**src/rtl/rca_pkg.sv**
```systemverilog
// Shared constants for the digit-serial adder scheduler: FSM encoding,
// digit width and requester ID width.
package rca_pkg;

   localparam logic [1:0] IDLE = 2'd0;
   localparam logic [1:0] RUN  = 2'd1;
   localparam logic [1:0] DONE = 2'd2;

   localparam int DIGIT_W = 4;
   localparam int ID_W    = 1;

   typedef logic [DIGIT_W-1:0] digit_t;

endpackage

```
**src/rtl/rca_seq_sched_rca4bit.sv**
```systemverilog
// 4-bit ripple-carry adder cell; the single shared datapath slice of the
// scheduler.
module RCA4Bit
   import rca_pkg::*;
(
   input  logic [DIGIT_W-1:0] i_a,
   input  logic [DIGIT_W-1:0] i_b,
   input  logic               i_cin,
   output logic [DIGIT_W-1:0] o_sum,
   output logic               o_cout
);

   logic [DIGIT_W:0] w_c;

   assign w_c[0] = i_cin;

   for (genvar gi = 0; gi < DIGIT_W; gi++) begin : g_fa
      assign o_sum[gi]   = i_a[gi] ^ i_b[gi] ^ w_c[gi];
      assign w_c[gi + 1] = (i_a[gi] & i_b[gi]) | (w_c[gi] & (i_a[gi] ^ i_b[gi]));
   end

   assign o_cout = w_c[DIGIT_W];

endmodule

```
**src/rtl/rca_seq_sched.sv**
```systemverilog
// Round-robin scheduler sharing one 4-bit RCA slice between two requesters;
// each accepted add is walked LSB-nibble first with the carry held in a register.
module rca_seq_sched
   import rca_pkg::*;
#(
   parameter  int WIDTH = 32,
   localparam int NDIG  = WIDTH / DIGIT_W
)(
   input  logic             clk,
   input  logic             rst_n,
   input  logic             req0_valid,
   output logic             req0_ready,
   input  logic [WIDTH-1:0] req0_a,
   input  logic [WIDTH-1:0] req0_b,
   input  logic             req0_cin,
   input  logic             req1_valid,
   output logic             req1_ready,
   input  logic [WIDTH-1:0] req1_a,
   input  logic [WIDTH-1:0] req1_b,
   input  logic             req1_cin,
   output logic             rsp_valid,
   input  logic             rsp_ready,
   output logic [WIDTH-1:0] rsp_sum,
   output logic             rsp_cout,
   output logic             rsp_id,
   output logic             busy
);

   localparam int CNT_W = $clog2(NDIG);

   logic [1:0]       r_state;
   logic             r_last_grant;
   logic [CNT_W-1:0] r_cnt;
   logic [WIDTH-1:0] r_a;
   logic [WIDTH-1:0] r_b;
   logic             r_carry;
   logic [WIDTH-1:0] r_sum;
   logic             r_cout;
   logic [ID_W-1:0]  r_id;

   logic   w_idle;
   logic   w_run;
   logic   w_grant0;
   logic   w_grant1;
   logic   w_acc0;
   logic   w_acc1;
   logic   w_accept;
   logic   w_last_dig;
   digit_t w_a_dig;
   digit_t w_b_dig;
   digit_t w_s_dig;
   logic   w_c_out;
   digit_t w_a_digs [NDIG];
   digit_t w_b_digs [NDIG];

   assign w_idle = (r_state == IDLE);
   assign w_run  = (r_state == RUN);

   // On a tie the requester that did not win last time gets the slot.
   assign w_grant0 = req0_valid & (~req1_valid | r_last_grant);
   assign w_grant1 = req1_valid & (~req0_valid | ~r_last_grant);

   assign req0_ready = rst_n & w_idle & w_grant0;
   assign req1_ready = rst_n & w_idle & w_grant1;

   assign w_acc0   = req0_valid & req0_ready;
   assign w_acc1   = req1_valid & req1_ready;
   assign w_accept = w_acc0 | w_acc1;

   for (genvar gi = 0; gi < NDIG; gi++) begin : g_dig
      assign w_a_digs[gi] = r_a[gi*DIGIT_W +: DIGIT_W];
      assign w_b_digs[gi] = r_b[gi*DIGIT_W +: DIGIT_W];
   end

   assign w_a_dig    = w_a_digs[r_cnt];
   assign w_b_dig    = w_b_digs[r_cnt];
   assign w_last_dig = (r_cnt == CNT_W'(NDIG - 1));

   RCA4Bit u_slice (
      .i_a    (w_a_dig),
      .i_b    (w_b_dig),
      .i_cin  (r_carry),
      .o_sum  (w_s_dig),
      .o_cout (w_c_out)
   );

   always_ff @(posedge clk or negedge rst_n) begin
      if (!rst_n) begin
         r_state      <= IDLE;
         r_last_grant <= 1'b1;
         r_cnt        <= '0;
         r_a          <= '0;
         r_b          <= '0;
         r_carry      <= 1'b0;
         r_sum        <= '0;
         r_cout       <= 1'b0;
         r_id         <= '0;
      end else begin
         case (r_state)
            IDLE: begin
               if (w_accept) begin
                  r_a          <= w_acc1 ? req1_a   : req0_a;
                  r_b          <= w_acc1 ? req1_b   : req0_b;
                  r_carry      <= w_acc1 ? req1_cin : req0_cin;
                  r_id         <= ID_W'(w_acc1);
                  r_last_grant <= w_acc1;
                  r_cnt        <= '0;
                  r_sum        <= '0;
                  r_state      <= RUN;
               end
            end
            RUN: begin
               for (int k = 0; k < NDIG; k++) begin
                  if (r_cnt == CNT_W'(k)) begin
                     r_sum[k*DIGIT_W +: DIGIT_W] <= w_s_dig;
                  end
               end
               r_carry <= w_c_out;
               r_cnt   <= r_cnt + CNT_W'(1);
               if (w_last_dig) begin
                  r_cout  <= w_c_out;
                  r_state <= DONE;
               end
            end
            DONE: begin
               if (rsp_ready) begin
                  r_state <= IDLE;
               end
            end
            default: r_state <= IDLE;
         endcase
      end
   end

   assign rsp_valid = (r_state == DONE);
   assign rsp_sum   = r_sum;
   assign rsp_cout  = r_cout;
   assign rsp_id    = r_id;
   assign busy      = w_run | rsp_valid;

endmodule
```
**config.mk**
```make
export PLATFORM = asap7
export DESIGN_NAME = rca_seq_sched
export DESIGN_NICKNAME = d
export VERILOG_FILES = /design/src/rtl/rca_pkg.sv /design/src/rtl/rca_seq_sched_rca4bit.sv /design/src/rtl/rca_seq_sched.sv
export SDC_FILE = /design/constraint.sdc
export NUM_CORES = 1
export LEC_CHECK = 0
export ABC_CLOCK_PERIOD_IN_PS = 480
export CAP_MARGIN = 15
export CORE_ASPECT_RATIO = 1.2
export CORE_MARGIN = 2.5
export CORE_UTILIZATION = 51
export CORNER = BC
export CTS_BUF_LIST = BUFx2_ASAP7_75t_R BUFx4_ASAP7_75t_R BUFx8_ASAP7_75t_R
export CTS_CLUSTER_DIAMETER = 40
export DETAILED_ROUTE_END_ITERATION = 7
export DONT_BUFFER_PORTS = 1
export GPL_TIMING_DRIVEN = 0
export PLACE_DENSITY = 0.77
export SETUP_SLACK_MARGIN = 50.0
export SKIP_LAST_GASP = 1
export SLEW_MARGIN = 5
export SYNTH_ARGS = -nofsm -noshare
export SYNTH_HDL_FRONTEND = slang
export SYNTH_SLANG_ARGS = --single-unit
```
**constraint.sdc**
```tcl
# times in ps, capacitances in fF
create_clock -name clk -period 480 [get_ports clk]
set_input_delay 24 -clock clk [delete_from_list [all_inputs] [get_ports clk]]
set_output_delay 24 -clock clk [all_outputs]
set_load 0.5 [all_outputs]
```
==> impl_metrics.toml, run 1 <==
[critical_path]
start_kind = "flop"
endpoint_kind = "flop"
crit_required_ps = 518
ff2ff_path_depth = 12
criticalPathCategory = "reg2reg"
crit_fanout = 10
crit_arrival_ps = 427

[clock_network]
clockRootBuffer = "BUFx4"
clk_pin_slew_ps = 22
cts_tree = "done"
h-tree-depth = 3
cts_buffer_depth = 2
cts_made_buffers = 9
clock_sinks = 105
insertion_delay_ps = 51

[global_routing]
grt-ovfl-total = 0
grt_pass1_vias = 7829
grt_first_pass_wirelength_um = 4270
grt_max_degree = 106
grt_usage = 0.09607

[synth]
synth_flop_cell = "DFFASRHQNx1"
synth_area_per_cell_sq_um = 0.1298
yosys.area.top_type = "DFFASRHQNx1"
ys_seq_area_frac = 0.4105
ys_ff_latch = 105
synth_cell_types = 34
synth_most_common_cell = "INVx1"
synth_cells = 747
ys_top_cells_by_area = "DFFASRHQNx1, AO21x1, AND4x1"
yosys.area.top_type_share = 0.4105
ys_warn_count = 1
synthArstFlopShare = 1.000
synthTopCellsByCount = "INVx1, DFFASRHQNx1, AO21x1, AND4x1, NOR2x1"
syn-cell-area_sq_um = 96.96

[timing]
tightestPinTransition_ps = 176.5
maxSlewHeadroom = 0.4485
hold_viol = 2
rsz0062_at_grt = "no"
slew_violations = 0
post-route-period-util = 0.8120
fin_skew_ps = 4.552
holdWs_ps = -0.07241
period_needed_ps = 389.8
setup_violations = 0
fmax_mhz = 2566
final.setup.tns_ps = 0

[finish]
synthToLayoutAreaGrowth_pct = 25.01
multi_input_area_sq_um = 46.23
final_cells = 1181
seq_area_sq_um = 39.80
final_layout_size_suffix_gt1_frac = 0.3707
nNetsFinal = 1205
n_antenna_cell = 0
nFillCells = 956

[place]
hpwl_um = 2107
dp_cells = 961
gp_congestion = 0.6445
port_buffers = 0

[drt]
routed_wl_um = 2852
vias_per_cell = 7.097
ant_nets = 0
drc = 0
num_vias = 8382
firstDrtPassIters = 4
wl_per_cell_um = 2.415
drt_iter0_drc = 292

[floorplan]
ios = 173
core_sq_um = 186.0
die-area_sq_um = 353.5
die_w_um = 17.59
initial_core_util = 0.5212
row_count = 55
die_h_um = 20.10

[run_status]
violations = "negative hold slack"
outcome = "finished with violations"

[pwr]
switching_share = 0.4123
power.density_nw_per_um2 = 17870
pwr-share-clk = 0.079
leakagePower_nw = 63.45
ir_worst_vdd_mv = 5.969
intPower_mw = 1.273
seqPwrFrac = 0.289
comb_power_share = 0.632
power.switching_uw = 892.9

[hold_path]
hold_class = "in2async"

[job]
cap_violations = 0
==> critical path, stage by stage (launching register included) <==
cell	delay, ps
DFFASRHQNx1	58
BUFx2	31
BUFx2	27
OA211x2	32
AO21x1	17
OA21x2	20
FAx1	24
FAx1	17
INVx1	13
FAx1	68
AND3x1	35
AND2x2	19
AO221x1	14
==> stage by stage <==
stage | total power, mW | setup slack [ps] | cell area [sq um] | util
global placement | 1.779 | 69.14 | 104.7 | 0.5629
detailed placement | 1.788 | 66.37 | 104.7 | 0.5629
CTS | 2.110 | 63.15 | 120.6 | 0.6482
global route | 2.238 | 80.12 | 121.2 | 0.6515
finish | 2.166 | 90.23 | 121.2 | 0.6515
floorplan | 1.630 | 109.1 | 101.5 | -
==> metal layers <==
layer  global-route usage  routed length, um  share of wire  vias up
M7                      0                  0              0        -
M6                      0                  0              0        0
M5                0.05303                242          0.085        4
M4                0.04307                407           0.14      160
M3                 0.1937               1375           0.48      728
M2                 0.1815                826           0.29     4419
M1                      -                  -              -     3071
==> sequential cells by signal, summed over array words and instances (netlist names) <==
register,cells
r_a,32
r_b,32
rsp_sum,32
r_cnt,3
r_state,2
r_carry,1
r_last_grant,1
rsp_cout,1
rsp_id,1
==> power by group through the flow <==
stage               Sequential, mW  Clock, mW  Combinational, mW
floorplan                    0.613          0               1.02
global placement             0.631          0               1.15
detailed placement           0.632          0               1.16
CTS                          0.623      0.171               1.32
global route                 0.631      0.180               1.43
finish                       0.625      0.171               1.37
==> repair_timing <==
| action | in CTS | in global routing |
|---|---|---|
| setup endpoints to repair | 0 | 2 |
| hold endpoints to repair | 172 | 6 |
| setup buffers | 0 | 2 |
| hold buffers | 196 | 6 |
==> cells by family (layout without fill, tap and decap cells) <==
kind of cell | after synthesis | count (layout) | synth area share
AOI/OAI and AO/OA | 225 | 225 | 0.2441
buffers and inverters | 182 | 402 | 0.1122
adders and majority gates | 4 | 4 | 0.008421
other | 1 | 105 | 0.0004511
and+or+nand+nor | 230 | 230 | 0.2244
DFF | 105 | 105 | 0.4105
==> path summary, 6_finish.rpt <==
kind,end,slack (ps),startpoint
min,rsp_sum[7],-0.07,rst_n
min in group clk,r_carry,3,req0_cin
max reg2reg,rsp_sum[26],90,r_cnt[0]
max in group asynchronous,r_last_grant,425,rst_n
max,rsp_sum[26],90,r_cnt[0]
min reg2reg,rsp_sum[20],39,rsp_sum[20]
==> cell usage in the layout, fill, tap and decap left out, drive strengths merged, types with 2 or more instances in the layout <==
cell and instances:
NAND2 21, AND4 77, OA211 17, FA 4, TIEHI 105, OA22 4
INV 126, OA21 37, AO32 4, AO221 12, AOI211 3, OR3 7
AND2 15, AND3 21, OR4 7, NOR2 45, AO21 99, DFFASRHQN 105
OR2 35, BUF 276, OAI21 9, AO22 2, AOI21 35
==> layout make-up <==
| type | count | area share |
|---|---|---|
| timing repair buffer | 204 | 0.1238 |
| tap | 110 | 0.02646 |
| sequential | 105 | 0.3284 |
| tie | 105 | 0.03789 |
| inverter | 120 | 0.04367 |
| multi-input combinational | 459 | 0.3814 |
| clock buffer | 10 | 0.009022 |
| clock inverter | 6 | 0.003248 |
| buffer | 62 | 0.04607 |
No activity file was read; power rests on OpenSTA's default activity.
==> inputs of run 2 (changes only) <==
- ABC_CLOCK_PERIOD_IN_PS: 480 -> 370
- clock period: 480 -> 370 ps (I/O delays scaled with it)
==> impl_metrics.toml, run 2 (synthesis results as in run 1) <==
[clock_network]
cts_buffer_depth = 2
clk_pin_slew_ps = 24
h-tree-depth = 3
clock_sinks = 105
cts_made_buffers = 9
cts_tree = "done"
clockRootBuffer = "BUFx4"
insertion_delay_ps = 52

[drt]
firstDrtPassIters = 4
num_vias = 8824
routed_wl_um = 3007
ant_nets = 0
drc = 0
route.m3.wl_um = 1465
vias_per_cell = 7.088
wl_per_cell_um = 2.415
wl_m4_um = 457
drt_iter0_drc = 281
wl_m2_um = 840

[pwr]
comb_power_share = 0.667
total_power_mw = 3.127
pwr-share-clk = 0.074
intPower_mw = 1.887
power.density_nw_per_um2 = 24500
leakagePower_nw = 68.58
switching_share = 0.3964
ir_worst_vdd_mv = 10.87
seqPwrFrac = 0.259
power.switching_mw = 1.239

[finish]
synthToLayoutAreaGrowth_pct = 31.62
nNetsFinal = 1269
fin_area_sq_um = 127.6
final_util = 0.6860
mostFrequentLayoutCell = "BUFx2"
n_antenna_cell = 0
final_layout_size_suffix_gt1_frac = 0.4106
layout_common_cells = "BUFx2, INVx1, DFFASRHQNx1, TIEHIx1, AO21x1"

[run_status]
outcome = "finished clean"

[critical_path]
reg2reg_to = "rsp_sum[27]"
ff2ff_path_depth = 16
cp_cell_sequence = "BUFx6f -> BUFx12f -> BUFx12f -> OA211x2 -> AO21x1 -> OA21x2 -> FAx1 -> FAx1 -> INVx1 -> FAx1 -> INVx1 -> FAx1 -> BUFx3 -> AND3x4 -> AND2x2 -> AO221x1"
criticalPathCategory = "reg2reg"
r2r-start = "r_cnt[1]"
cpPeakStageDelay_ps = 45
cp_slowest_cell = "DFFASRHQNx1"
crit_arrival_ps = 390
endpoint_kind = "flop"
crit_fanout = 9
crit_required_ps = 409
timing.reg2reg.setup_slack_ps = 19
start_kind = "flop"
path_common_cell = "FAx1"

[place]
dp_slack_ps = -17.91
hpwl_um = 2126
dpl-instance-area_sq_um = 104.9
port_buffers = 0
gp_congestion = 0.6386

[floorplan]
core_sq_um = 186.0
row_count = 55
initial_core_util = 0.5212
die_w_um = 17.59
ios = 173
die-area_sq_um = 353.5
die_h_um = 20.10

[global_routing]
grt_first_pass_wirelength_um = 4373
grt_usage = 0.09809
grt_max_degree = 106
grt-ovfl-total = 0
grt_pass1_vias = 7942

[hold_path]
hold_class = "in2reg"
hold_path_end = "r_b[23]"
min-delay-start = "req1_b[23]"
hold_path_depth = 5

[timing]
setup_violations = 0
maxSlewHeadroom = 0.4685
hold_viol = 0
period_needed_ps = 351.0
tightestPinTransition_ps = 170.1
fin_ws_ps = 19.04
post-route-period-util = 0.9485
slew_violations = 0
rsz0062_at_grt = "yes"
final.setup.tns_ps = 0
fmax_mhz = 2849
fin_skew_ps = 5.151

[job]
cap_violations = 0
## run 2: changes by cell type in the layout (fill, tap and decap cells not counted), moves of 2 or more
cell	before	now
BUFx2	234	273
BUFx3	18	33
BUFx6f	9	17
BUFx12f	0	3
INVx4	0	3
AND3x1	20	18
INVx3	3	1
## run 2: layer usage
layer	share of wire	global-route usage
M5	0.080	0.05156
M3	0.49	0.2017
M7	0.00067	0
M4	0.15	0.04453
M6	0.00033	0
M2	0.28	0.1821
## run 2: cell type report
class                           count  area, sq um
Fill cell                         915        58.42
Multi-Input combinational cell    459        46.54
Sequential cell                   105        39.80
Timing Repair Buffer              268        20.14
Buffer                             62        6.444
Inverter                          120        5.307
Tie cell                          105        4.593
Tap cell                          110        3.208
Clock buffer                       10        1.094
Clock inverter                      6       0.4957
## run 2: worst max-delay path by stage
stage | slack, ps | cells after the start | endpoint | startpoint
CTS | 22 | 16 | rsp_sum[27] | r_cnt[1]
global placement | -15 | 14 | rsp_sum[27] | r_cnt[1]
global route | 7 | 16 | rsp_sum[27] | r_cnt[1]
detailed placement | -18 | 13 | rsp_sum[11] | r_cnt[0]
finish | 19 | 16 | rsp_sum[27] | r_cnt[1]
floorplan | 17 | 14 | rsp_sum[27] | r_cnt[0]
## run 2: power by group through the flow
stage          registers (mW)  logic, mW  clock network (mW)
3_3_place_gp            0.819       1.50                   0
6_report                0.811       2.08               0.232
5_1_grt                 0.819       2.16               0.243
2_1_floorplan           0.795       1.33                   0
4_1_cts                 0.807       1.98               0.231
3_5_place_dp            0.820       1.52                   0
## run 2: worst max-delay path, delay by kind of cell (launching register included)
| family | cells | cell delay [ps] |
|---|---|---|
| adders and majority gates | 4 | 88 |
| buffers and inverters | 6 | 93 |
| AOI/OAI and AO/OA | 4 | 72 |
| DFF | 1 | 45 |
| and+or+nand+nor | 2 | 37 |
## run 2: repair_timing
item                                   CTS  global route
hold buffers                           200            46
pin swaps                                5             4
setup endpoints to repair               27            23
endpoints found under the hold margin  186            44
setup buffers                           18             4
## run 2: through the flow
step / hold WS (ps) / std cells
2_1_floorplan: -7.292 / 851
3_3_place_gp: 11.08 / 961
3_5_place_dp: 9.962 / 961
4_1_cts: -12.13 / 1195
5_1_grt: 0.02349 / 1245
6_report: 1.055 / 1245
==> inputs of run 3 (changes only) <==
- CORE_UTILIZATION: 51 -> 50
- PLACE_DENSITY: 0.77 -> 0.76
==> impl_metrics.toml, run 3 (synthesis results as in run 1) <==
[clock_network]
h-tree-depth = 3
cts_tree = "done"
clockRootBuffer = "BUFx4"
insertion_delay_ps = 52
clock_sinks = 105
cts_buffer_depth = 2
clk_pin_slew_ps = 24
cts_made_buffers = 9

[floorplan]
ios = 173
die_w_um = 17.71
die_h_um = 20.25
die-area_sq_um = 358.7
row_count = 55
core_sq_um = 187.6
initial_core_util = 0.5167

[place]
hpwl_um = 2131
dp_cells = 961
port_buffers = 0
gp_congestion = 0.6473
dpl-instance-area_sq_um = 104.9
dp_slack_ps = -17.97

[finish]
seq_area_sq_um = 39.80
nFillCells = 947
final_cells = 1232
n_antenna_cell = 0
final_layout_size_suffix_gt1_frac = 0.4029
fin_area_sq_um = 126.6
layout_common_cells = "BUFx2, INVx1, DFFASRHQNx1, TIEHIx1, AO21x1"
final_util = 0.6748
nNetsFinal = 1256
synthToLayoutAreaGrowth_pct = 30.60
multi_input_area_sq_um = 46.54
mostFrequentLayoutCell = "BUFx2"

[drt]
ant_nets = 0
num_vias = 8656
drc = 0
routed_wl_um = 3011
firstDrtPassIters = 4
wl_per_cell_um = 2.444
wl_m4_um = 447
drt_iter0_drc = 332
wl_m2_um = 833
route.m3.wl_um = 1447
vias_per_cell = 7.026

[critical_path]
crit_arrival_ps = 388
ff2ff_path_depth = 16
crit_required_ps = 408
start_kind = "flop"
path_common_cell = "FAx1"
cp_cell_sequence = "BUFx6f -> BUFx12f -> NAND2x2 -> OA211x2 -> OR4x1 -> OA21x2 -> FAx1 -> FAx1 -> INVx1 -> FAx1 -> INVx1 -> FAx1 -> BUFx3 -> AND3x4 -> AND2x2 -> AO221x1"
timing.reg2reg.setup_slack_ps = 21
cpPeakStageDelay_ps = 45
endpoint_kind = "flop"
r2r-start = "r_cnt[1]"
criticalPathCategory = "reg2reg"
cp_slowest_cell = "DFFASRHQNx1"
crit_fanout = 6
reg2reg_to = "rsp_sum[27]"

[global_routing]
grt-ovfl-total = 0
busiest_layer = "M3"
grt_max_degree = 103
grtUsagem3 = 0.1955
grt_usage = 0.09602
m2_usage = 0.1719
grt_pass1_vias = 7908
grt.m4_usage = 0.04758
grt_first_pass_wirelength_um = 4338

[timing]
period_needed_ps = 349.1
final.setup.tns_ps = 0
holdWs_ps = 0.07792
slew_violations = 0
maxSlewHeadroom = 0.4870
fin_ws_ps = 20.93
setup_violations = 0
fmax_mhz = 2865
rsz0062_at_grt = "yes"
hold_viol = 0
post-route-period-util = 0.9434
fin_skew_ps = 4.982
tightestPinTransition_ps = 164.2

[pwr]
ir_worst_vdd_mv = 12.67
total_power_mw = 3.109
leakagePower_nw = 67.94
power.density_nw_per_um2 = 24550

[hold_path]
hold_path_end = "r_b[5]"
hold_class = "in2reg"
min-delay-start = "req1_b[5]"
hold_path_depth = 5

[run_status]
outcome = "finished clean"

[job]
cap_violations = 0
## run 3: layer usage
metal  vias to the layer above  share of wire
M5                          10          0.092
M7                           -         0.0013
M2                        4507           0.28
M4                         170           0.15
M3                         792           0.48
M1                        3173              -
M6                           4              0
## run 3: how the worst max path moves through the flow
| stage | depth (start not counted) | startpoint | end | slack (ps) |
|---|---|---|---|---|
| 2_1_floorplan | 14 | r_cnt[0] | rsp_sum[27] | 17 |
| 3_3_place_gp | 14 | r_cnt[1] | rsp_sum[27] | -15 |
| 3_5_place_dp | 13 | r_cnt[0] | rsp_sum[11] | -18 |
| 4_1_cts | 15 | r_cnt[0] | rsp_sum[11] | 17 |
| 6_report | 16 | r_cnt[1] | rsp_sum[27] | 21 |
| 5_1_grt | 16 | r_cnt[1] | rsp_sum[27] | 13 |
## run 3: cell type report
class / instances / share of cell area
Tie cell: 105 / 0.03627
Timing Repair Buffer: 255 / 0.1505
Inverter: 120 / 0.04226
Buffer: 62 / 0.04997
Clock buffer: 12 / 0.01140
Clock inverter: 4 / 0.002418
Sequential cell: 105 / 0.3143
Multi-Input combinational cell: 459 / 0.3675
Tap cell: 110 / 0.02533
## run 3: repair_timing
item	4_1_cts	5_1_grt
setup buffers	19	2
hold buffers	200	34
hold endpoints to repair	186	31
setup endpoints to repair	27	17
pin swaps	6	6
## run 3: power by group
part	switching, mW	total, mW	internal, mW	leakage, nW
logic	0.966	2.05	1.09	54.4
registers	0.113	0.809	0.696	12.2
clock network	0.145	0.246	0.101	1.35
total	1.22	3.11	1.88	67.9
## run 3: worst max-delay path, delay by kind of cell (launching register included)
kind,cells,cell delay (ps)
AOI/OAI and AO/OA,3,56
buffers and inverters,5,77
and+or+nand+nor,4,71
DFF,1,45
adders and majority gates,4,84
